This design was run with a modified .lib file in place of the original IHP SG13G2 PDK's. Gate delays, capacitances and power were changed (see the excerpt below), so these are not the results of the original IHP SG13G2. The PDK's .lef, .gds and wire RC files are unchanged.

--- src/rtl/div_iter_param_pkg.sv ---
// Shared definitions for the iterative divider: FSM state encoding and default operand width.
package div_iter_param_pkg;

  localparam int DIV_WIDTH_DEF = 32;

  typedef enum logic [1:0] {
    ST_IDLE = 2'd0,
    ST_RUN  = 2'd1,
    ST_FIX  = 2'd2,
    ST_DONE = 2'd3
  } div_state_e;

endpackage

--- src/rtl/div_iter_param_step.sv ---
// One combinational non-restoring division step on a {rem, quo} shift register.
module div_iter_param_step
  import div_iter_param_pkg::*;
#(
  parameter int WIDTH = DIV_WIDTH_DEF
) (
  input  logic [WIDTH:0]   rem_i,
  input  logic [WIDTH-1:0] quo_i,
  input  logic [WIDTH-1:0] divisor_i,
  output logic [WIDTH:0]   rem_o,
  output logic [WIDTH-1:0] quo_o
);

  logic [WIDTH:0] rem_sh;
  logic [WIDTH:0] dvs_ext;

  // The top bit of rem is dropped on the shift; the true partial remainder
  // always fits WIDTH+1 signed bits, so the modular add/sub lands correctly.
  always_comb begin
    rem_sh  = {rem_i[WIDTH-1:0], quo_i[WIDTH-1]};
    dvs_ext = {1'b0, divisor_i};
    rem_o   = rem_i[WIDTH] ? (rem_sh + dvs_ext) : (rem_sh - dvs_ext);
    quo_o   = {quo_i[WIDTH-2:0], ~rem_o[WIDTH]};
  end

endmodule

--- src/rtl/div_iter_param.sv ---
// Iterative signed/unsigned divider: WIDTH+2 cycle latency, one-cycle fast path for exceptions.
module div_iter_param
  import div_iter_param_pkg::*;
#(
  parameter int WIDTH = DIV_WIDTH_DEF,
  parameter int CNT_W = 6
) (
  input  logic             clock,
  input  logic             reset,
  input  logic             ctrl_DIV,
  input  logic             is_signed,
  input  logic [WIDTH-1:0] A,
  input  logic [WIDTH-1:0] B,
  output logic [WIDTH-1:0] result,
  output logic [WIDTH-1:0] remainder,
  output logic             exception,
  output logic             ready,
  output logic             busy
);

  localparam logic [WIDTH-1:0] MIN_VAL  = {1'b1, {(WIDTH-1){1'b0}}};
  localparam logic [CNT_W-1:0] LAST_CNT = CNT_W'(WIDTH - 1);

  div_state_e       state_q, state_d;
  logic [CNT_W-1:0] cnt_q, cnt_d;
  logic [WIDTH:0]   rem_q, rem_d;
  logic [WIDTH-1:0] quo_q, quo_d;
  logic [WIDTH-1:0] dvs_q, dvs_d;
  logic             neg_quo_q, neg_quo_d;
  logic             neg_rem_q, neg_rem_d;
  logic [WIDTH-1:0] result_q, result_d;
  logic [WIDTH-1:0] remainder_q, remainder_d;
  logic             exception_q, exception_d;

  logic             a_neg, b_neg, div_zero, sgn_ovf;
  logic [WIDTH-1:0] abs_a, abs_b;
  logic [WIDTH:0]   step_rem, rem_adj;
  logic [WIDTH-1:0] step_quo, quo_fix, rem_fix;

  div_iter_param_step #(.WIDTH(WIDTH)) u_step (
    .rem_i     (rem_q),
    .quo_i     (quo_q),
    .divisor_i (dvs_q),
    .rem_o     (step_rem),
    .quo_o     (step_quo)
  );

  // Operand conditioning; |MIN| wraps to MIN, which reads correctly as unsigned.
  always_comb begin
    a_neg    = is_signed & A[WIDTH-1];
    b_neg    = is_signed & B[WIDTH-1];
    abs_a    = a_neg ? (~A + 1'b1) : A;
    abs_b    = b_neg ? (~B + 1'b1) : B;
    div_zero = (B == '0);
    sgn_ovf  = is_signed & (A == MIN_VAL) & (B == '1);
    rem_adj  = rem_q[WIDTH] ? (rem_q + {1'b0, dvs_q}) : rem_q;
    quo_fix  = neg_quo_q ? (~quo_q + 1'b1) : quo_q;
    rem_fix  = neg_rem_q ? (~rem_adj[WIDTH-1:0] + 1'b1) : rem_adj[WIDTH-1:0];
  end

  always_comb begin
    state_d     = state_q;
    cnt_d       = cnt_q;
    rem_d       = rem_q;
    quo_d       = quo_q;
    dvs_d       = dvs_q;
    neg_quo_d   = neg_quo_q;
    neg_rem_d   = neg_rem_q;
    result_d    = result_q;
    remainder_d = remainder_q;
    exception_d = exception_q;
    // A start strobe in any state aborts whatever is in flight.
    if (ctrl_DIV) begin
      if (div_zero || sgn_ovf) begin
        state_d     = ST_DONE;
        result_d    = div_zero ? '1 : MIN_VAL;
        remainder_d = div_zero ? A : '0;
        exception_d = 1'b1;
      end else begin
        state_d   = ST_RUN;
        cnt_d     = '0;
        rem_d     = '0;
        quo_d     = abs_a;
        dvs_d     = abs_b;
        neg_quo_d = a_neg ^ b_neg;
        neg_rem_d = a_neg;
      end
    end else begin
      case (state_q)
        ST_RUN: begin
          rem_d = step_rem;
          quo_d = step_quo;
          cnt_d = cnt_q + CNT_W'(1);
          if (cnt_q == LAST_CNT) state_d = ST_FIX;
        end
        ST_FIX: begin
          state_d     = ST_DONE;
          result_d    = quo_fix;
          remainder_d = rem_fix;
          exception_d = 1'b0;
        end
        ST_DONE: state_d = ST_IDLE;
        default: state_d = ST_IDLE;
      endcase
    end
  end

  always_ff @(posedge clock) begin
    if (reset) begin
      state_q     <= ST_IDLE;
      cnt_q       <= '0;
      rem_q       <= '0;
      quo_q       <= '0;
      dvs_q       <= '0;
      neg_quo_q   <= 1'b0;
      neg_rem_q   <= 1'b0;
      result_q    <= '0;
      remainder_q <= '0;
      exception_q <= 1'b0;
    end else begin
      state_q     <= state_d;
      cnt_q       <= cnt_d;
      rem_q       <= rem_d;
      quo_q       <= quo_d;
      dvs_q       <= dvs_d;
      neg_quo_q   <= neg_quo_d;
      neg_rem_q   <= neg_rem_d;
      result_q    <= result_d;
      remainder_q <= remainder_d;
      exception_q <= exception_d;
    end
  end

  assign result    = result_q;
  assign remainder = remainder_q;
  assign exception = exception_q;
  assign ready     = (state_q == ST_DONE);
  assign busy      = (state_q == ST_RUN) || (state_q == ST_FIX);

endmodule

--- config.mk ---
export PLATFORM = ihp-sg13g2
export DESIGN_NAME = div_iter_param
export DESIGN_NICKNAME = d
export VERILOG_FILES = /design/src/rtl/div_iter_param_pkg.sv /design/src/rtl/div_iter_param_step.sv /design/src/rtl/div_iter_param.sv
export SDC_FILE = /design/constraint.sdc
export NUM_CORES = 1
export LEC_CHECK = 0
export ABC_AREA = 1
export BUFFER_PORTS_ARGS = -buffer_cell sg13g2_buf_2
export CORE_UTILIZATION = 52
export CTS_BUF_LIST = sg13g2_buf_16
export CTS_CLUSTER_DIAMETER = 120
export DETAILED_ROUTE_END_ITERATION = 16
export HOLD_SLACK_MARGIN = 0.08
export LIB_FILES = /design/modified/sg13g2_stdcell_typ_1p20V_25C.lib
export PLACE_DENSITY = 0.67
export REMOVE_ABC_BUFFERS = 1
export SLEW_MARGIN = 5
export SYNTH_ARGS = -nofsm -noshare
export SYNTH_HDL_FRONTEND = slang
export SYNTH_HIERARCHICAL = 1
export SYNTH_SLANG_ARGS = --single-unit
--- constraint.sdc ---
create_clock -name clock -period 6.8 [get_ports clock]
set_input_delay 0.68 -clock clock [delete_from_list [all_inputs] [get_ports clock]]
set_output_delay 0.68 -clock clock [all_outputs]
set_load 0.02 [all_outputs]
--- ihp-sg13g2_excerpts/config.mk ---
# Excerpt of ihp-sg13g2/config.mk
# A value set with ?= is a default, which the design's own settings replace.
export DONT_USE_CELLS += \
sg13g2_lgcp_1 \
sg13g2_sighold \
sg13g2_slgcp_1 \
sg13g2_dfrbp_2
export IO_PLACER_V ?= Metal2
export IO_PLACER_H ?= Metal3
export MIN_ROUTING_LAYER    ?= Metal2
export MAX_ROUTING_LAYER    ?= Metal5
--- ihp-sg13g2_excerpts/tech.lef ---
# Excerpt of ihp-sg13g2/lef/sg13g2_tech.lef
LAYER Metal2
  TYPE ROUTING ;
  DIRECTION VERTICAL ;
  PITCH 0.48 ;
  WIDTH 0.20 ;
END Metal2
LAYER Metal3
  TYPE ROUTING ;
  DIRECTION HORIZONTAL ;
  PITCH 0.42 ;
  WIDTH 0.20 ;
END Metal3
LAYER Metal4
  TYPE ROUTING ;
  DIRECTION VERTICAL ;
  PITCH 0.48 ;
  WIDTH 0.20 ;
END Metal4
LAYER Metal5
  TYPE ROUTING ;
  DIRECTION HORIZONTAL ;
  PITCH 0.42 ;
  WIDTH 0.20 ;
END Metal5
# Excerpt of ihp-sg13g2/lef/sg13g2_stdcell.lef
SITE CoreSite
  CLASS CORE ;
  SIZE 0.48 BY 3.78 ;
END CoreSite
--- ihp-sg13g2_excerpts/setRC.tcl ---
# Excerpt of ihp-sg13g2/setRC.tcl
# kohm/um and pF/um, for estimates until the routed wires are extracted.
set_layer_rc -layer Metal2 -resistance 2.53519E-03 -capacitance 1.69121E-04
set_layer_rc -layer Metal3 -resistance 1.54329E-03 -capacitance 1.82832E-04
set_layer_rc -layer Metal4 -resistance 6.31424E-04 -capacitance 1.66454E-04
set_layer_rc -layer Metal5 -resistance 6.84051E-04 -capacitance 8.57431E-05
set_wire_rc -signal -resistance 2.07259E-03 -capacitance 1.73072E-04
set_wire_rc -clock -resistance 2.48603E-03 -capacitance 1.44812E-04
--- ihp-sg13g2_excerpts/modified/cells.lib ---
/* modified .lib: these are not the original PDK's values */
/* An excerpt, not the whole library; the values are the modified ones that the flow read. Cells:
   for some kinds of gate, the type with the most instances after synthesis (run 1). It also covers
   part of the worst setup path after synthesis (run 1). Delay tables are given for some arcs of
   that path, cut to the rows and columns near its slews and loads. Further tables are examples,
   with their first few index points only. Everything else is left out. */
/* /design/modified/sg13g2_stdcell_typ_1p20V_25C.lib (modified) */
library (sg13g2_stdcell_typ_1p20V_25C) {
  delay_model : table_lookup;
  capacitive_load_unit (1,pf);
  leakage_power_unit : "1pW";
  time_unit : "1ns";
  voltage_unit : "1V";
  input_threshold_pct_fall : 50;
  input_threshold_pct_rise : 50;
  nom_voltage : 1.2;
  output_threshold_pct_fall : 50;
  output_threshold_pct_rise : 50;
  slew_lower_threshold_pct_fall : 20;
  slew_lower_threshold_pct_rise : 20;
  slew_upper_threshold_pct_fall : 80;
  slew_upper_threshold_pct_rise : 80;
  power_lut_template (POWER_7x7ds1) {
    variable_1 : input_transition_time;
    variable_2 : total_output_net_capacitance;
  }
  lu_table_template (TIMING_DELAY_7x7ds1) {
    variable_1 : input_net_transition;
    variable_2 : total_output_net_capacitance;
  }
  power_lut_template (passive_POWER_7x1ds1) {
    variable_1 : input_transition_time;
  }
  cell (sg13g2_a21oi_1) {
    area : 9.072;
    cell_leakage_power : 61.8176;
    pin (Y) {
      direction : "output";
      function : "!((A1*A2)+B1)";
      timing () {
        related_pin : "A2";
        timing_sense : negative_unate;
        timing_type : combinational;
        cell_rise (TIMING_DELAY_7x7ds1) {
          index_1 ("0.0186, 0.0966, 0.174");
          index_2 ("0.001, 0.0234");
          values ( \
            "0.036264, 0.123058", \
            "0.0548622, 0.14496", \
            "0.0660898, 0.163334" \
          );
        }
      }
      internal_power () {
        related_pin : "B1";
        rise_power (POWER_7x7ds1) {
          index_1 ("0.0186, 0.0966");
          index_2 ("0.001, 0.0234");
          values ( \
            "0.00229297, 0.00275047", \
            "0.00223219, 0.00249601" \
          );
        }
      }
    }
    pin (A1) {
      direction : "input";
      capacitance : 0.00400851;
    }
    pin (A2) {
      direction : "input";
      capacitance : 0.00405582;
    }
    pin (B1) {
      direction : "input";
      capacitance : 0.00382813;
    }
  }
  cell (sg13g2_and2_1) {
    area : 9.072;
    cell_leakage_power : 126.601;
    pin (X) {
      direction : "output";
      function : "(A*B)";
      timing () {
        related_pin : "A";
        timing_sense : positive_unate;
        timing_type : combinational;
        cell_rise (TIMING_DELAY_7x7ds1) {
          index_1 ("0.0186, 0.0966");
          index_2 ("0.001, 0.0234");
          values ( \
            "0.0702754, 0.143187", \
            "0.104396, 0.17834" \
          );
        }
      }
    }
    pin (A) {
      direction : "input";
      capacitance : 0.00340703;
    }
    pin (B) {
      direction : "input";
      capacitance : 0.0033984;
    }
  }
  cell (sg13g2_buf_1) {
    area : 7.2576;
    cell_leakage_power : 86.0473;
    pin (X) {
      direction : "output";
      function : "A";
    }
    pin (A) {
      direction : "input";
      capacitance : 0.00321401;
    }
  }
  cell (sg13g2_buf_16) {
    area : 45.36;
    pin (X) {
      direction : "output";
      function : "A";
      timing () {
        related_pin : "A";
        timing_sense : positive_unate;
        timing_type : combinational;
        cell_rise (TIMING_DELAY_7x7ds1) {
          index_1 ("0.0186, 0.0966, 0.174");
          index_2 ("0.001, 0.3744, 0.624");
          values ( \
            "0.0358205, 0.0831629, 0.111362", \
            "0.0599104, 0.108017, 0.136156", \
            "0.0755366, 0.124933, 0.152948" \
          );
        }
      }
    }
    pin (A) {
      direction : "input";
      capacitance : 0.0242109;
    }
  }
  cell (sg13g2_dfrbpq_1) {
    area : 48.9888;
    cell_leakage_power : 398.202;
    pin (Q) {
      direction : "output";
      function : "IQ";
      timing () {
        related_pin : "CLK";
        timing_sense : non_unate;
        timing_type : rising_edge;
        cell_rise (TIMING_DELAY_7x7ds1) {
          index_1 ("0.0186, 0.0966");
          index_2 ("0.001, 0.0234, 0.039");
          values ( \
            "0.0984766, 0.13958, 0.166869", \
            "0.122146, 0.163612, 0.190974" \
          );
        }
      }
    }
    pin (CLK) {
      direction : "input";
      capacitance : 0.00274198;
      internal_power () {
        rise_power (passive_POWER_7x1ds1) {
          index_1 ("0.0186, 0.0966");
          values ( \
            "0.0100526, 0.00970106" \
          );
        }
      }
    }
    pin (D) {
      direction : "input";
      capacitance : 0.00140542;
    }
    pin (RESET_B) {
      direction : "input";
      capacitance : 0.00503579;
    }
    ff (IQ,IQN) {
      clear : "RESET_B'";
      clocked_on : "CLK";
      next_state : "D";
    }
  }
  cell (sg13g2_inv_1) {
    area : 5.4432;
    cell_leakage_power : 38.432;
    pin (Y) {
      direction : "output";
      function : "!(A)";
      timing () {
        related_pin : "A";
        timing_sense : negative_unate;
        timing_type : combinational;
        cell_rise (TIMING_DELAY_7x7ds1) {
          index_1 ("0.0186, 0.0966");
          index_2 ("0.001, 0.0234");
          values ( \
            "0.0152179, 0.0628237", \
            "0.0294767, 0.0942605" \
          );
        }
      }
    }
    pin (A) {
      direction : "input";
      capacitance : 0.00321154;
    }
  }
  cell (sg13g2_inv_8) {
    area : 18.144;
    pin (Y) {
      direction : "output";
      function : "!(A)";
      timing () {
        related_pin : "A";
        timing_sense : negative_unate;
        timing_type : combinational;
        cell_fall (TIMING_DELAY_7x7ds1) {
          index_1 ("0.0186, 0.0966");
          index_2 ("0.001, 0.1872, 0.312");
          values ( \
            "0.0117935, 0.0535127, 0.079288", \
            "0.0230028, 0.0872356, 0.11538" \
          );
        }
      }
    }
    pin (A) {
      direction : "input";
      capacitance : 0.0251448;
    }
  }
  cell (sg13g2_nand2_1) {
    area : 7.2576;
    cell_leakage_power : 91.8075;
    pin (Y) {
      direction : "output";
      function : "!(A*B)";
      internal_power () {
        related_pin : "B";
        rise_power (POWER_7x7ds1) {
          index_1 ("0.0186, 0.0966");
          index_2 ("0.001, 0.0234, 0.039");
          values ( \
            "0.00141943, 0.00152679, 0.00150883", \
            "0.00130842, 0.00142773, 0.00143152" \
          );
        }
      }
    }
    pin (A) {
      direction : "input";
      capacitance : 0.00277049;
    }
    pin (B) {
      direction : "input";
      capacitance : 0.002859;
    }
  }
  cell (sg13g2_nand2_2) {
    area : 10.8864;
    pin (Y) {
      direction : "output";
      function : "!(A*B)";
      timing () {
        related_pin : "A";
        timing_sense : negative_unate;
        timing_type : combinational;
        cell_rise (TIMING_DELAY_7x7ds1) {
          index_1 ("0.0186, 0.0966");
          index_2 ("0.001, 0.0468");
          values ( \
            "0.0186048, 0.0788907", \
            "0.0354644, 0.11771" \
          );
        }
      }
    }
    pin (A) {
      direction : "input";
      capacitance : 0.00536796;
    }
    pin (B) {
      direction : "input";
      capacitance : 0.0054846;
    }
  }
  cell (sg13g2_nor2_1) {
    area : 7.2576;
    cell_leakage_power : 62.1926;
    pin (Y) {
      direction : "output";
      function : "!(A+B)";
    }
    pin (A) {
      direction : "input";
      capacitance : 0.0040137;
    }
    pin (B) {
      direction : "input";
      capacitance : 0.00385316;
    }
  }
  cell (sg13g2_nor2_2) {
    area : 10.8864;
    pin (Y) {
      direction : "output";
      function : "!(A+B)";
      timing () {
        related_pin : "B";
        timing_sense : negative_unate;
        timing_type : combinational;
        cell_rise (TIMING_DELAY_7x7ds1) {
          index_1 ("0.0186, 0.0966");
          index_2 ("0.001, 0.0234, 0.039");
          values ( \
            "0.034167, 0.109249, 0.159473", \
            "0.0567434, 0.146566, 0.197918" \
          );
        }
      }
    }
    pin (A) {
      direction : "input";
      capacitance : 0.00766038;
    }
    pin (B) {
      direction : "input";
      capacitance : 0.0073977;
    }
  }
  cell (sg13g2_o21ai_1) {
    area : 9.072;
    cell_leakage_power : 77.2504;
    pin (Y) {
      direction : "output";
      function : "!((A1+A2)*B1)";
      timing () {
        related_pin : "A1";
        timing_sense : negative_unate;
        timing_type : combinational;
        cell_rise (TIMING_DELAY_7x7ds1) {
          index_1 ("0.0186, 0.0966");
          index_2 ("0.001, 0.0234, 0.039");
          values ( \
            "0.0561469, 0.187847, 0.278027", \
            "0.0800926, 0.215067, 0.305484" \
          );
        }
      }
    }
    pin (A1) {
      direction : "input";
      capacitance : 0.00323669;
    }
    pin (A2) {
      direction : "input";
      capacitance : 0.00320698;
    }
    pin (B1) {
      direction : "input";
      capacitance : 0.00308124;
    }
  }
  cell (sg13g2_or2_1) {
    area : 9.072;
    cell_leakage_power : 113.746;
    pin (X) {
      direction : "output";
      function : "(A+B)";
      timing () {
        related_pin : "B";
        timing_sense : positive_unate;
        timing_type : combinational;
        cell_fall (TIMING_DELAY_7x7ds1) {
          index_1 ("0.0186, 0.0966");
          index_2 ("0.001, 0.0234");
          values ( \
            "0.0954781, 0.167382", \
            "0.130954, 0.203819" \
          );
        }
      }
    }
    pin (A) {
      direction : "input";
      capacitance : 0.00350563;
    }
    pin (B) {
      direction : "input";
      capacitance : 0.00326191;
    }
  }
  cell (sg13g2_tiehi) {
    area : 7.2576;
    cell_leakage_power : 31.9364;
    pin (L_HI) {
      direction : "output";
      function : "1";
    }
  }
  cell (sg13g2_xnor2_1) {
    area : 14.5152;
    cell_leakage_power : 157.761;
    pin (Y) {
      direction : "output";
      function : "!(A^B)";
      timing () {
        related_pin : "A";
        timing_sense : non_unate;
        timing_type : combinational;
        cell_rise (TIMING_DELAY_7x7ds1) {
          index_1 ("0.0186, 0.0966");
          index_2 ("0.001, 0.0234");
          values ( \
            "0.0571159, 0.195736", \
            "0.0860347, 0.229512" \
          );
        }
      }
    }
    pin (A) {
      direction : "input";
      capacitance : 0.00809538;
    }
    pin (B) {
      direction : "input";
      capacitance : 0.00732717;
    }
  }
}
# results with the modified .lib
After elaboration in Yosys (flattened, before gate mapping)
Cells that the tools add are included.
- multiplexer cells: 30
- equal/unequal tests: 9
- reductions and logical operators: 8
- bitwise operators: 11
- $add $sub $neg: 8
- operators with widths (kind ; number):
    two-way mux 32 bit ; 15
    two-way mux 33 bit ; 4
    adder 32 x 1 -> 32 bit, second input constant ; 4
    inverter 32 bit ; 4
    equality test 32 bit, second input constant ; 2
    adder 33 x 32 -> 33 bit ; 1
    subtractor 33 x 32 -> 33 bit ; 1
    adder 32 bit ; 1
    zero test 32 bit ; 1
    two-way mux 31 bit ; 1
    two-way mux 6 bit ; 3
    adder 6 x 1 -> 6 bit, second input constant ; 1
    equality test 6 x 5 -> 1 bit, second input constant ; 1
    two-way mux 2 bit ; 3
    AND reduction 2 bit ; 3
    bitwise AND 1 bit ; 4
    equality test 2 bit, second input constant ; 2
    one-hot mux 2 bit (2 select lines) ; 1
    nonzero test 2 bit ; 2
    two-way mux 1 bit ; 3
    != test 3 bit, second input constant ; 1
    equality test 2 x 1 -> 1 bit, second input constant ; 1
    logical OR 1 bit ; 2
    != test 2 x 1 -> 1 bit, second input constant ; 1
    other kinds (3) ; 4
- logic and storage cells: 76
- register bits: 172
- output and inout port bits: 67

Depth between registers and ports, before layout
Gate-level depths: netlist (run 1).
- depth in word-level cells: 7
- gate-level depth with buffers: 50
- depth with buffers taken out: 48

Modules after synthesis
The synthesis (run 1) kept the hierarchy.
- modules (own cells, without submodules) (module ; times used ; area an instance (um^2) ; cells each ; seq. area each (um^2)):
    div_iter_param ; 1 ; 22752.3 ; 1830 ; 8426.1
    div_iter_param_step ; 1 ; 4534.2 ; 538 ; 0.0

Worst setup path after synthesis (run 1)
No wires, ideal clock.
- path type: input -> register
- from: in A[2]
- to: reg cnt_q[2]
- stages on the path: 50
- data required time: 6.725 ns
- setup slack: 3.580 ns
- arrival time: 3.144 ns
- path through: inv_1 -> nand3_1 -> inv_1 -> nand2_2 -> inv_2 -> nand2_2 -> inv_2 -> nand3_1 -> inv_1 -> nand2_2 -> inv_2 -> nand3_1 -> inv_1 -> nand2_2 -> inv_2 -> nand3_1 -> inv_1 -> nand2_2 -> [... 14 more ...] -> inv_2 -> nand2_2 -> inv_4 -> nand3_1 -> inv_2 -> nand2_2 -> nor2_2 -> nand3_1 -> or2_1 -> nand2_2 -> buf_8 -> inv_8 -> nor2_2 -> buf_8 -> buf_16 -> buf_8 -> nand2_1 -> a21oi_1
- longest elaborated chain between the ends: 6
- ends and longest elaborated chain (item ; line ; text):
    start, declared ; div_iter_param.sv:12 ; input logic [WIDTH-1:0] A,
    equality test 32 bit ; div_iter_param.sv:55 ; sgn_ovf = is_signed & (A == MIN_VAL) & (B == '1);
    bitwise AND 1 bit (2 in a row) ; div_iter_param.sv:55 ;
    logical OR 1 bit ; div_iter_param.sv:74 ; if (div_zero || sgn_ovf) begin
    != test 2 bit (no source line) ; - ;
    AND reduction 2 bit (no source line) ; - ;
    end signal, assigned ; div_iter_param.sv:122 ; cnt_q <= cnt_d;
    end, declared ; div_iter_param.sv:25 ; logic [CNT_W-1:0] cnt_q, cnt_d;
Every way passes these cells.
A chain may end at the register's enable or synchronous reset.

Worst setup path after layout (run 1)
- from: in A[0]
- to: reg quo_q[7]
- longest elaborated chain between the ends: 6
- elaborated cells on any way between the ends: 11
- ends and longest elaborated chain (item ; line ; text):
    branches (longest 6 deep; another with adder 32 x 1 -> 32 bit) ; - ;
    end signal, assigned ; div_iter_param.sv:124 ; quo_q <= quo_d;
    end, declared ; div_iter_param.sv:27 ; logic [WIDTH-1:0] quo_q, quo_d;
Parallel ways; which one is timed is not known. The select of a mux whose other input is x is not followed.

Cells and area after synthesis (run 1), for the excerpt's cell types
- cells by type (cell ; number ; area (um^2)):
    nand2_1 ; 407 ; 2953.8
    inv_1 ; 369 ; 2008.5
    a21oi_1 ; 322 ; 2921.2
    o21ai_1 ; 207 ; 1877.9
    nor2_1 ; 181 ; 1313.6
    dfrbpq_1 ; 172 ; 8426.1
    xnor2_1 ; 104 ; 1509.6
    buf_1 ; 97 ; 704.0
    nand2_2 ; 50 ; 544.3
    and2_1 ; 24 ; 217.7
    nor2_2 ; 6 ; 65.3
    or2_1 ; 4 ; 36.3
    inv_8 ; 3 ; 54.4
    buf_16 ; 1 ; 45.4
    tiehi ; 1 ; 7.3
    other types (18) ; 420 ; 4601.1
    all cells ; 2368 ; 27286.5

Cell delays on the worst setup path before layout (run 1)
No wires, ideal clock.
- path type: input -> register
- arrival at the input port: 0.6800 ns
- arcs (cell ; arc ; transitions ; slew at the input (ns) ; fanout ; output load (pF) ; cell delay (ns)):
    inv_1 ; A -> Y ; fall -> rise ; 0.0000 ; 1 ; 0.0030 ; 0.0157
    nand3_1 ; C -> Y ; rise -> fall ; 0.0123 ; 2 ; 0.0059 ; 0.0769
    inv_1 ; A -> Y ; fall -> rise ; 0.0656 ; 1 ; 0.0055 ; 0.0353
    nand2_2 ; A -> Y ; rise -> fall ; 0.0292 ; 2 ; 0.0090 ; 0.0442
    inv_2 ; A -> Y ; fall -> rise ; 0.0373 ; 1 ; 0.0055 ; 0.0213
    nand2_2 ; A -> Y ; rise -> fall ; 0.0165 ; 2 ; 0.0090 ; 0.0406
    inv_2 ; A -> Y ; fall -> rise ; 0.0373 ; 2 ; 0.0068 ; 0.0228
    nand3_1 ; A -> Y ; rise -> fall ; 0.0184 ; 2 ; 0.0059 ; 0.0669
    inv_1 ; A -> Y ; fall -> rise ; 0.0686 ; 1 ; 0.0055 ; 0.0360
    nand2_2 ; A -> Y ; rise -> fall ; 0.0296 ; 2 ; 0.0090 ; 0.0444
    inv_2 ; A -> Y ; fall -> rise ; 0.0373 ; 2 ; 0.0068 ; 0.0228
    nand3_1 ; A -> Y ; rise -> fall ; 0.0184 ; 2 ; 0.0059 ; 0.0669
    [... 26 more ...] ; - ; - ; - ; - ; - ; -
    nor2_2 ; B -> Y ; fall -> rise ; 0.0486 ; 2 ; 0.0068 ; 0.0636
    nand3_1 ; A -> Y ; rise -> fall ; 0.0560 ; 2 ; 0.0059 ; 0.0794
    or2_1 ; B -> X ; fall -> fall ; 0.0714 ; 1 ; 0.0053 ; 0.1334
    nand2_2 ; A -> Y ; fall -> rise ; 0.0394 ; 1 ; 0.0124 ; 0.0395
    buf_8 ; A -> X ; rise -> rise ; 0.0383 ; 10 ; 0.0563 ; 0.0558
    inv_8 ; A -> Y ; rise -> fall ; 0.0268 ; 4 ; 0.0226 ; 0.0181
    nor2_2 ; B -> Y ; fall -> rise ; 0.0122 ; 1 ; 0.0124 ; 0.0698
    buf_8 ; A -> X ; rise -> rise ; 0.0761 ; 6 ; 0.0997 ; 0.0786
    buf_16 ; A -> X ; rise -> rise ; 0.0408 ; 10 ; 0.0646 ; 0.0508
    buf_8 ; A -> X ; rise -> rise ; 0.0197 ; 10 ; 0.0455 ; 0.0472
    nand2_1 ; A -> Y ; rise -> fall ; 0.0230 ; 1 ; 0.0040 ; 0.0402
    a21oi_1 ; A2 -> Y ; fall -> rise ; 0.0327 ; 1 ; 0.0014 ; 0.0412
- arrival time: 3.1441 ns
- data required time: 6.7246 ns
- setup slack: 3.5804 ns

# results with the modified .lib
==> summary.txt, run 1 <==
Route
  – Metal4 WL post-DR: 2216 um
  – Metal2 wire length: 30890 um
  – Average routed wire per standard cell: 21.59 um
  – Routed WL: 59010 um
  – TritonRoute pass-1 iters: 5
  – Post-route antenna net violation count: 0
  – Avg Vias per Cell: 5.663
  – Starting DRC count in detailed routing: 701
  – Drt drc: 0
  – Via count: 15480
  – Metal3 WL: 25870 um

Die
  – Rows: 60
  – Die Span X: 264.1 um
  – Die height: 264.1 um
  – CORE AREA: ~52000 um2
  – Initial Util: 52.66%
  – Die Area: 69740 um2
  – TAP cells: 0
  – Ports: ~140

Timing
  – Fmax: approximately 250 MHz
  – Relative slew slack: roughly 79%
  – Final setup TNS: 0 ns
  – Final min period: 4.080 ns
  – Final Cycle Share: 60.00%
  – Max-fanout violation count: 1
  – Hold Slack: ~0.19 ns
  – Worst Tran Pin Value: 0.5180 ns
  – # setup viols final: 0
  – Max-slew violations: 0
  – Final Hold Vio Count: 0
  – RSZ-0062 raised after global routing: no
  – Worst Skew: 0.03759 ns

Power
  – Worst VDD drop: 4.664 mV
  – Pleak: 868.4 nW
  – Pwr dens: 120.3 nW/um2

Setup path
  – Data arrival, critical path: between 4 and 5 ns
  – Critical path peak fanout: 8
  – CP Launch Type: primary input
  – Crit path capture type: flip-flop
  – Slowest cell on the critical path: nor2_2
  – Largest stage delay, worst path: 0.25 ns
  – Crit path kind: primary input to flip-flop
  – Critical Path RT: 6.93 ns

Run
  – Max-cap violations: 0

Layout
  – Multi-input gate area: 14970 um2
  – Final non-filler cell total: 2733
  – Layout cell share with drive strength beyond 1: 11.16%
  – ANT cells: 0
  – Synth-to-layout area growth: 15.56%
  – NumNets Final: 2791
  – Register Area: 8426 um2
  – Filler cell count: 3015

Global route
  – Antenna violations before repair: 0
  – Gr usage total: 11.15%
  – Total gr overflow: 0
  – Vias in the first global route: 15210
  – Largest net degree at the start of global routing: 17
  – First-pass GRT wire length: approximately 94000 um

Logic synthesis
  – Post-Synthesis Cells: 2368
  – Seq cells post-synth: 172
  – Synth Cell Area: 27290 um2
  – Main flop type after synthesis: dfrbpq_1
  – Cell variety after synth: 33
  – Synth warn: 4
  – Most area-hungry cell type in the Yosys netlist: dfrbpq_1
  – Top post-synthesis cells by area: dfrbpq_1 (31%), nand2_1 (11%), a21oi_1 (11%)
  – Register area share after synthesis: a little under a third
  – Average size of a mapped cell: 11.52 um2
  – Top-area cell type share of the netlist area: a little under a third

CTS
  – Sinks on Clock Net: 172
  – Clock slew at reported path FFs: 0.01 ns
  – Clock root cell: buf_16
  – CTS tree: done
  – Post-CTS sizing: 0
  – CTS Buffer Depth: 3
  – TritonCTS Buffers: 49
  – Post-CTS Setup Bufs: 0
  – Post-CTS Hold Buffers: 0
  – Worst skew pair latency: approximately 0.22 ns
  – H-tree levels: 5

Placement
  – IO buf count: 134
  – Placer congestion estimate: 0.5264
  – Placed insts: around 2700
  – DP HPWL: ~48000 um

Status
  – Failing checks: fanout limit
  – Status: complete, but fails checks

Min path
  – Hold WC Path Type: flip-flop to flip-flop
==> through the flow <==
step           setup WS (ns)  total power, mW  area, um2  util (%)
2_1_floorplan          1.946            1.772      27030         -
3_3_place_gp           2.709            1.937      29250     56.44
3_5_place_dp           2.584            1.949      29250     56.44
4_1_cts                2.841            3.800      31530     60.85
5_1_grt                2.386            3.930      31530     60.85
6_report               2.720            3.793      31530     60.85
==> worst max-delay path: cells and delay by family <==
family                 cells  cell delay [ns]
AO/OA/AOI/OAI              2             0.12
AND/OR/NAND/NOR           24             2.08
buffers and inverters     26             1.35
==> per-layer routing <==
layer   part of all wire (%)  up-vias  track usage (%)
Metal1                     -     8212                -
Metal2                    52     6922            27.64
Metal3                    44      341            17.79
Metal4                   3.8        3           0.1115
Metal5                 0.047        -                0
==> synthesized netlist by cell type, types with 8 or more instances <==
cell type and number:
xnor2_1 104, nand2b_1 45, nand2_2 50, buf_8 25, inv_2 33, a21oi_2 20
xor2_1 9, a21o_1 30, nand4_1 14, nor2_1 181, o21ai_1 207, nand2_1 407
inv_4 8, buf_1 97, and2_1 24, inv_1 369, nand3_1 141, a21oi_1 322
nand3b_1 14, dfrbpq_1 172, buf_2 13, a22oi_1 55
==> cells in the final DEF, fill, tap and decap left out, types with 4 or more instances in the layout <==
cell,synthesis,routed
nand2_2,50,50
a22oi_1,55,55
nand3_1,141,141
a21o_1,30,30
buf_1,97,138
or2_1,4,4
xor2_1,9,9
tiehi,1,172
inv_1,369,381
buf_2,13,134
and2_1,24,24
nor2_1,181,181
buf_16,1,49
xnor2_1,104,104
nor2_2,6,6
nand2b_1,45,45
nand3b_1,14,14
a21oi_2,20,20
nand4_1,14,14
dfrbpq_1,172,172
inv_4,8,8
a21oi_1,322,322
inv_2,33,33
nand2_1,407,407
o21ai_1,207,207
==> power by group <==
part / internal, mW / switching [mW]
registers: 1.33 / 0.0534
logic: 0.197 / 0.374
clock network: 1.34 / 0.505
==> final timing paths <==
| path | cells past startpoint | startpoint | end | slack [ns] |
|---|---|---|---|---|
| worst max-delay path | 52 | A[0] | quo_q[7] | 2.72 |
| worst min-delay path | 2 | cnt_q[4] | cnt_q[4] | 0.19 |
| worst max register to register | 33 | dvs_q[0] | quo_q[0] | 3.65 |
| worst min register to register | 2 | cnt_q[4] | cnt_q[4] | 0.19 |
==> cells by family after synthesis <==
| kind of cell | synth area share (%) |
|---|---|
| buffers and inverters | 14.26 |
| AOI/OAI and AO/OA | 22.23 |
| and+or+nand+nor | 26.59 |
| xor gates and xnor gates | 6.011 |
| other | 0.02660 |
| DFF | 30.88 |
==> state kept, by name (all words and copies together) (netlist names) <==
signal / flops
cnt_q: 6
dvs_q: 32
exception: 1
neg_quo_q: 1
neg_rem_q: 1
quo_q: 32
rem_q: 33
remainder: 32
result: 32
state_q: 2
==> area by class of cell <==
type / instances / area share, %
Clock buffer: 49 / 7.048
Clock inverter: 12 / 0.2071
Inverter: 413 / 7.578
Multi-Input combinational cell: 1643 / 47.46
Sequential cell: 172 / 26.72
Tie cell: 172 / 3.959
Timing Repair Buffer: 272 / 7.031
No activity file was read; power rests on OpenSTA's default activity.
==> run 2: changes to the inputs <==
PLACE_DENSITY = 0.7   (was 0.67)
clock period = 3.49 ns   (was 6.8 ns; I/O delays follow)
# results with the modified .lib
==> summary.txt, run 2 (synthesis gave the netlist of run 1 again) <==
Layout
  – Final Util: 62.02% (+1.2 points)
  – Largest Register: rem_q
  – Max reg flops: 33 (unchanged)
  – Filler cell count: 2907 (-3.6%)
  – NumNets Final: 2858 (+2.4%)
  – Layout cell share with drive strength beyond 1: 11.75% (+0.59 points)
  – Synth-to-layout area growth: 17.78%
  – Highest-count cells in the layout ignoring fill and taps: nand2_1 (407), inv_1 (381), a21oi_1 (322)
  – Most common cell after layout, fill and taps aside: nand2_1
  – ANT cells: 0 (unchanged)

Timing
  – Max-fanout violation count: 1 (unchanged)
  – # setup viols final: 0 (unchanged)
  – Worst Tran Pin Value: 0.2932 ns (-0.2248 ns)
  – Max-slew violations: 0 (unchanged)
  – Final min period: 3.468 ns
  – Relative slew slack: 88.31% (+9.0 points)
  – Worst Skew: 0.01707 ns (-0.02052 ns)
  – Final setup TNS: 0 ns (unchanged)
  – Final Hold Vio Count: 0 (unchanged)
  – Final WS setup: 0.02238 ns (-2.697 ns)
  – Final Cycle Share: ~99%
  – Fmax: 288.4 MHz

Route
  – Avg Vias per Cell: 5.686 (+0.41%)
  – Average routed wire per standard cell: 22.05 um (+2.1%)
  – Routed WL: 61740 um (+4.6%)
  – Via count: 15920 (+2.9%)
  – Drt drc: 0 (unchanged)
  – Metal4 WL post-DR: 2919 um (+32%)
  – TritonRoute pass-1 iters: 5 (unchanged)
  – Starting DRC count in detailed routing: 857 (+22%)
  – Post-route antenna net violation count: 0 (unchanged)
  – Metal2 wire length: 32630 um (+5.6%)
  – Metal3 WL: 26130 um (+0.99%)

CTS
  – CTS Buffer Depth: 3 (unchanged)
  – TritonCTS Buffers: 49 (unchanged)
  – Worst skew pair latency: 0.21 ns (about the same)
  – H-tree levels: 5 (unchanged)
  – CTS tree: done
  – Clock slew at reported path FFs: 0.01 ns (about the same)
  – Clock root cell: buf_16
  – Sinks on Clock Net: 172 (unchanged)
  – Post-CTS Hold Buffers: 0 (unchanged)

Setup path
  – Slowest cell on the critical path: nand3b_1
  – Crit path capture type: flip-flop
  – Crit path kind: primary input to flip-flop
  – CP Launch Type: primary input
  – Crit path top cell by count: buf_1
  – Data arrival, critical path: 3.59 ns (-0.62 ns)
  – Largest stage delay, worst path: 0.12 ns (-0.13 ns)
  – Critical path peak fanout: 4 (-4)
  – WP buf/inv: 52 (+100%)
  – Delay-heaviest family, CP: buffers and inverters
  – Critical Path RT: 3.61 ns (-3.32 ns)

Die
  – Rows: 60 (unchanged)
  – CORE AREA: 51820 um2 (unchanged)
  – Ports: 135 (unchanged)
  – Die height: 264.1 um (unchanged)
  – Initial Util: 52.66% (unchanged)
  – Die Span X: 264.1 um (unchanged)
  – TAP cells: 0 (unchanged)
  – Die Area: 69740 um2 (unchanged)

Power
  – Logic gate share of total power: 15.4% (+0.3 points)
  – Net switching fraction of the power: 24.65% (+0.069 points)
  – Pwr dens: 230.8 nW/um2 (+92%)
  – Pleak: 864.0 nW (-0.51%)
  – Internal power: 5.589 mW (+95%)
  – Clock share of power: 48.4% (-0.2 points)
  – Final Total Pwr: 7.418 mW (+96%)
  – Flop pwr share: 36.2% (-0.2 points)
  – Sw power: 1.829 mW (+96%)
  – Worst VDD drop: 9.631 mV (+110%)

Global route
  – Vias in the first global route: 15310 (+0.67%)
  – Antenna violations before repair: 0 (unchanged)
  – First-pass GRT wire length: 96820 um (+2.5%)
  – Total gr overflow: 0 (unchanged)
  – Gr usage total: 11.47% (+0.32 points)
  – Largest net degree at the start of global routing: 17 (unchanged)

Placement
  – Placer congestion estimate: 0.5155 (-2.1%)
  – Worst slack, placed: 0.04554 ns (-2.538 ns)
  – DP HPWL: 48070 um (+1.1%)
  – IO buf count: 134 (unchanged)

Run
  – Max-cap violations: 0 (unchanged)

Min path
  – Hold WC Path Type: flip-flop to flip-flop

Status
  – Failing checks: fanout limit
  – Status: complete, but fails checks
run 2: cell types whose count changed in the layout (fill, tap and decap cells not counted):
cell,delta
buf_1,+44
buf_4,+3
nor2_1,-1
nor2_2,+1
buf_2,+16
buf_8,+4
run 2: area by class of cell:
cell class | instances | area [um2] | area share (%)
clock inverters | 12 | 65.32 | 0.2032
repair buffers | 339 | 2820 | 8.773
multi-input cells | 1643 | 14970 | 46.57
inverters | 413 | 2390 | 7.435
flip-flops and latches | 172 | 8426 | 26.22
tie cells | 172 | 1248 | 3.884
clock buffers | 49 | 2223 | 6.915
run 2: timing repair:
item | CTS | global route
resized for setup | 0 | 4
endpoints found under the hold margin | 0 | 0
setup endpoints to repair | 0 | 96
setup buffers | 0 | 47
run 2: tightest hold or removal path: stages, from the launching register on:
cell and delay, ns:
dfrbpq_1 0.11, nand2_1 0.03, a21oi_1 0.04
run 2: final timing paths:
kind,endpoint,from,slack (ns),cells past startpoint
setup reg to reg,quo_q[0],dvs_q[0],0.32,40
setup / recovery,quo_q[16],A[0],0.02,67
hold reg to reg,cnt_q[3],cnt_q[3],0.20,2
hold / removal,cnt_q[3],cnt_q[3],0.20,2
run 2: power groups by stage:
stage	clock (mW)	combinational, mW	sequential [mW]
after floorplan	0	0.759	2.69
after global placement	0	1.09	2.70
after detailed placement	0	1.11	2.70
after CTS	3.60	1.13	2.69
after global routing	3.70	1.27	2.70
final	3.59	1.14	2.69
run 2: routing by layer:
metal	vias up	track usage, %	part of all wire, %
Metal4	4	0.2787	4.7
Metal2	7098	28.90	53
Metal3	460	17.80	42
Metal1	8360	-	-
Metal5	-	0	0.11
run 2: stage by stage:
step	hold slack (ns)	instances	cell area (um2)
3_5_place_dp	0.1959	2692	29500
4_1_cts	0.1985	2753	31780
3_3_place_gp	0.1932	2692	29500
6_report	0.2034	2800	32140
2_1_floorplan	0.1809	2400	27030
5_1_grt	0.2063	2800	32140
==> run 3: changes to the inputs <==
SETUP_SLACK_MARGIN = 0.3   (was not set)
SKIP_CTS_REPAIR_TIMING = 1   (was not set)
# results with the modified .lib
==> summary.txt, run 3 (synthesis gave the netlist of run 1 again) <==
Layout
  – Final Util: 68.35% (+6.3 points)
  – Highest-count cells in the layout ignoring fill and taps: inv_1 (379), nand2_1 (379), a21oi_1 (303)
  – Synth-to-layout area growth: 29.80%
  – Largest Register: rem_q
  – Max reg flops: 33 (unchanged)
  – ANT cells: 0 (unchanged)
  – NumNets Final: 2945 (+3.0%)
  – Layout cell share with drive strength beyond 1: 16.35% (+4.6 points)
  – Final instance area: 35420 um2 (+10%)
  – Filler cell count: 2603 (-10%)

Min path
  – Min-delay src: cnt_q[3]
  – Hold Path Depth: 2 (unchanged)
  – Hold WC Path Type: flip-flop to flip-flop
  – Worst Hold End: cnt_q[3]

Setup path
  – Crit path capture type: flip-flop
  – Largest stage delay, worst path: 0.13 ns (about the same)
  – Data arrival, critical path: 3.50 ns (-0.09 ns)
  – Critical Path RT: 3.61 ns (about the same)
  – CP Launch Type: primary input
  – Slowest cell on the critical path: nand3_1
  – R2r setup slk: 0.37 ns (+0.05 ns)
  – Critical path peak fanout: 7 (+3)
  – Reg2reg end: remainder[31]
  – R2R depth: 38 (-5.0%)
  – RR Startpoint: dvs_q[0]
  – Crit path top cell by count: nand2_2
  – Crit path kind: primary input to flip-flop

Route
  – Routed WL: 65890 um (+6.7%)
  – Metal3 WL: 27230 um (+4.2%)
  – Metal4 WL post-DR: 3988 um (+37%)
  – Drt drc: 0 (unchanged)
  – TritonRoute pass-1 iters: 5 (unchanged)
  – Metal2 wire length: 34630 um (+6.1%)
  – Average routed wire per standard cell: 22.82 um (+3.5%)
  – Starting DRC count in detailed routing: 1013 (+18%)
  – Avg Vias per Cell: 5.782 (+1.7%)
  – Post-route antenna net violation count: 0 (unchanged)
  – Via count: 16690 (+4.8%)

Timing
  – Hold Slack: 0.1935 ns (-0.009890 ns)
  – Final setup TNS: 0 ns (unchanged)
  – Max-slew violations: 0 (unchanged)
  – Max-fanout violation count: 1 (unchanged)
  – # setup viols final: 0 (unchanged)
  – Relative slew slack: 89.68% (+1.4 points)
  – Fmax: 295.6 MHz (+2.5%)
  – Final Hold Vio Count: 0 (unchanged)
  – Final min period: 3.382 ns (-0.08516 ns)
  – Final Cycle Share: 96.92% (-2.4 points)
  – Worst Skew: 0.01078 ns (-0.006285 ns)
  – Worst Tran Pin Value: 0.2589 ns (-0.03436 ns)
  – RSZ-0062 raised after global routing: yes

Power
  – Final Total Pwr: 7.710 mW (+3.9%)
  – Worst VDD drop: 9.842 mV (+2.2%)
  – Pwr dens: 217.7 nW/um2 (-5.7%)
  – Pleak: 832.6 nW (-3.6%)

Global route
  – First-pass GRT wire length: 96820 um (unchanged)
  – Largest net degree at the start of global routing: 17 (unchanged)
  – Gr usage total: 11.47% (unchanged)
  – Vias in the first global route: 15310 (unchanged)
  – Total gr overflow: 0 (unchanged)
  – Antenna violations before repair: 0 (unchanged)

Status
  – Status: complete, but fails checks
  – Failing checks: fanout limit

Placement
  – Placer congestion estimate: 0.5155 (unchanged)
  – Area after DPL: 29500 um2 (unchanged)
  – DP HPWL: 48070 um (unchanged)
  – IO buf count: 134 (unchanged)

Die
  – Die Area: 69740 um2 (unchanged)
  – TAP cells: 0 (unchanged)
  – Die Span X: 264.1 um (unchanged)
  – Initial Util: 52.66% (unchanged)
  – Ports: 135 (unchanged)
  – Rows: 60 (unchanged)
  – CORE AREA: 51820 um2 (unchanged)
  – Die height: 264.1 um (unchanged)

CTS
  – Sinks on Clock Net: 172 (unchanged)
  – Clock slew at reported path FFs: 0.01 ns (about the same)
  – CTS tree: done
  – TritonCTS Buffers: 49 (unchanged)
  – CTS Buffer Depth: 3 (unchanged)
  – Worst skew pair latency: 0.20 ns (about the same)
  – H-tree levels: 5 (unchanged)
  – Clock root cell: buf_16

Run
  – Max-cap violations: 0 (unchanged)
[run 3: worst max-delay path: cells and delay by family]
| kind | cells | cell delay, ns |
|---|---|---|
| compound gates | 2 | 0.13 |
| buf+inv | 27 | 1.13 |
| simple gates | 24 | 1.93 |
[run 3: routing by layer]
metal   part of all wire, %  vias up  GRT usage, %
Metal5                0.061        -             0
Metal4                  6.1        3        0.2787
Metal3                   41      677         17.80
Metal2                   53     7465         28.90
Metal1                    -     8547             -
[run 3: power breakdown]
group          switching, mW  internal, mW
combinational          0.810         0.616
sequential             0.107          2.58
clock                  0.986          2.61
[run 3: worst max path at each step]
stage               cells after the start  slack [ns]       endpoint  startpoint
floorplan                              47       -1.03  remainder[19]        A[2]
global placement                       50        0.14       quo_q[4]        A[0]
detailed placement                     50        0.05       quo_q[4]        A[1]
CTS                                    50        0.25  remainder[27]        A[2]
global route                           53        -0.1      quo_q[12]        A[0]
finish                                 53        0.11      quo_q[15]        A[0]
[run 3: metrics by stage]
step                worst slack [ns]  cells
floorplan                     -1.033   2400
global placement              0.1430   2692
detailed placement           0.04554   2692
CTS                           0.2510   2753
global route                -0.09951   2887
finish                        0.1075   2887
[run 3: cell type report]
type	instances	area, um2	share of cell area [%]
tie cells	172	1248	3.524
repair buffers	426	5819	16.43
clock buffers	49	2223	6.275
clock inverters	12	65.32	0.1844
inverters	413	2428	6.854
flip-flops and latches	172	8432	23.80
multi-input cells	1643	15210	42.93
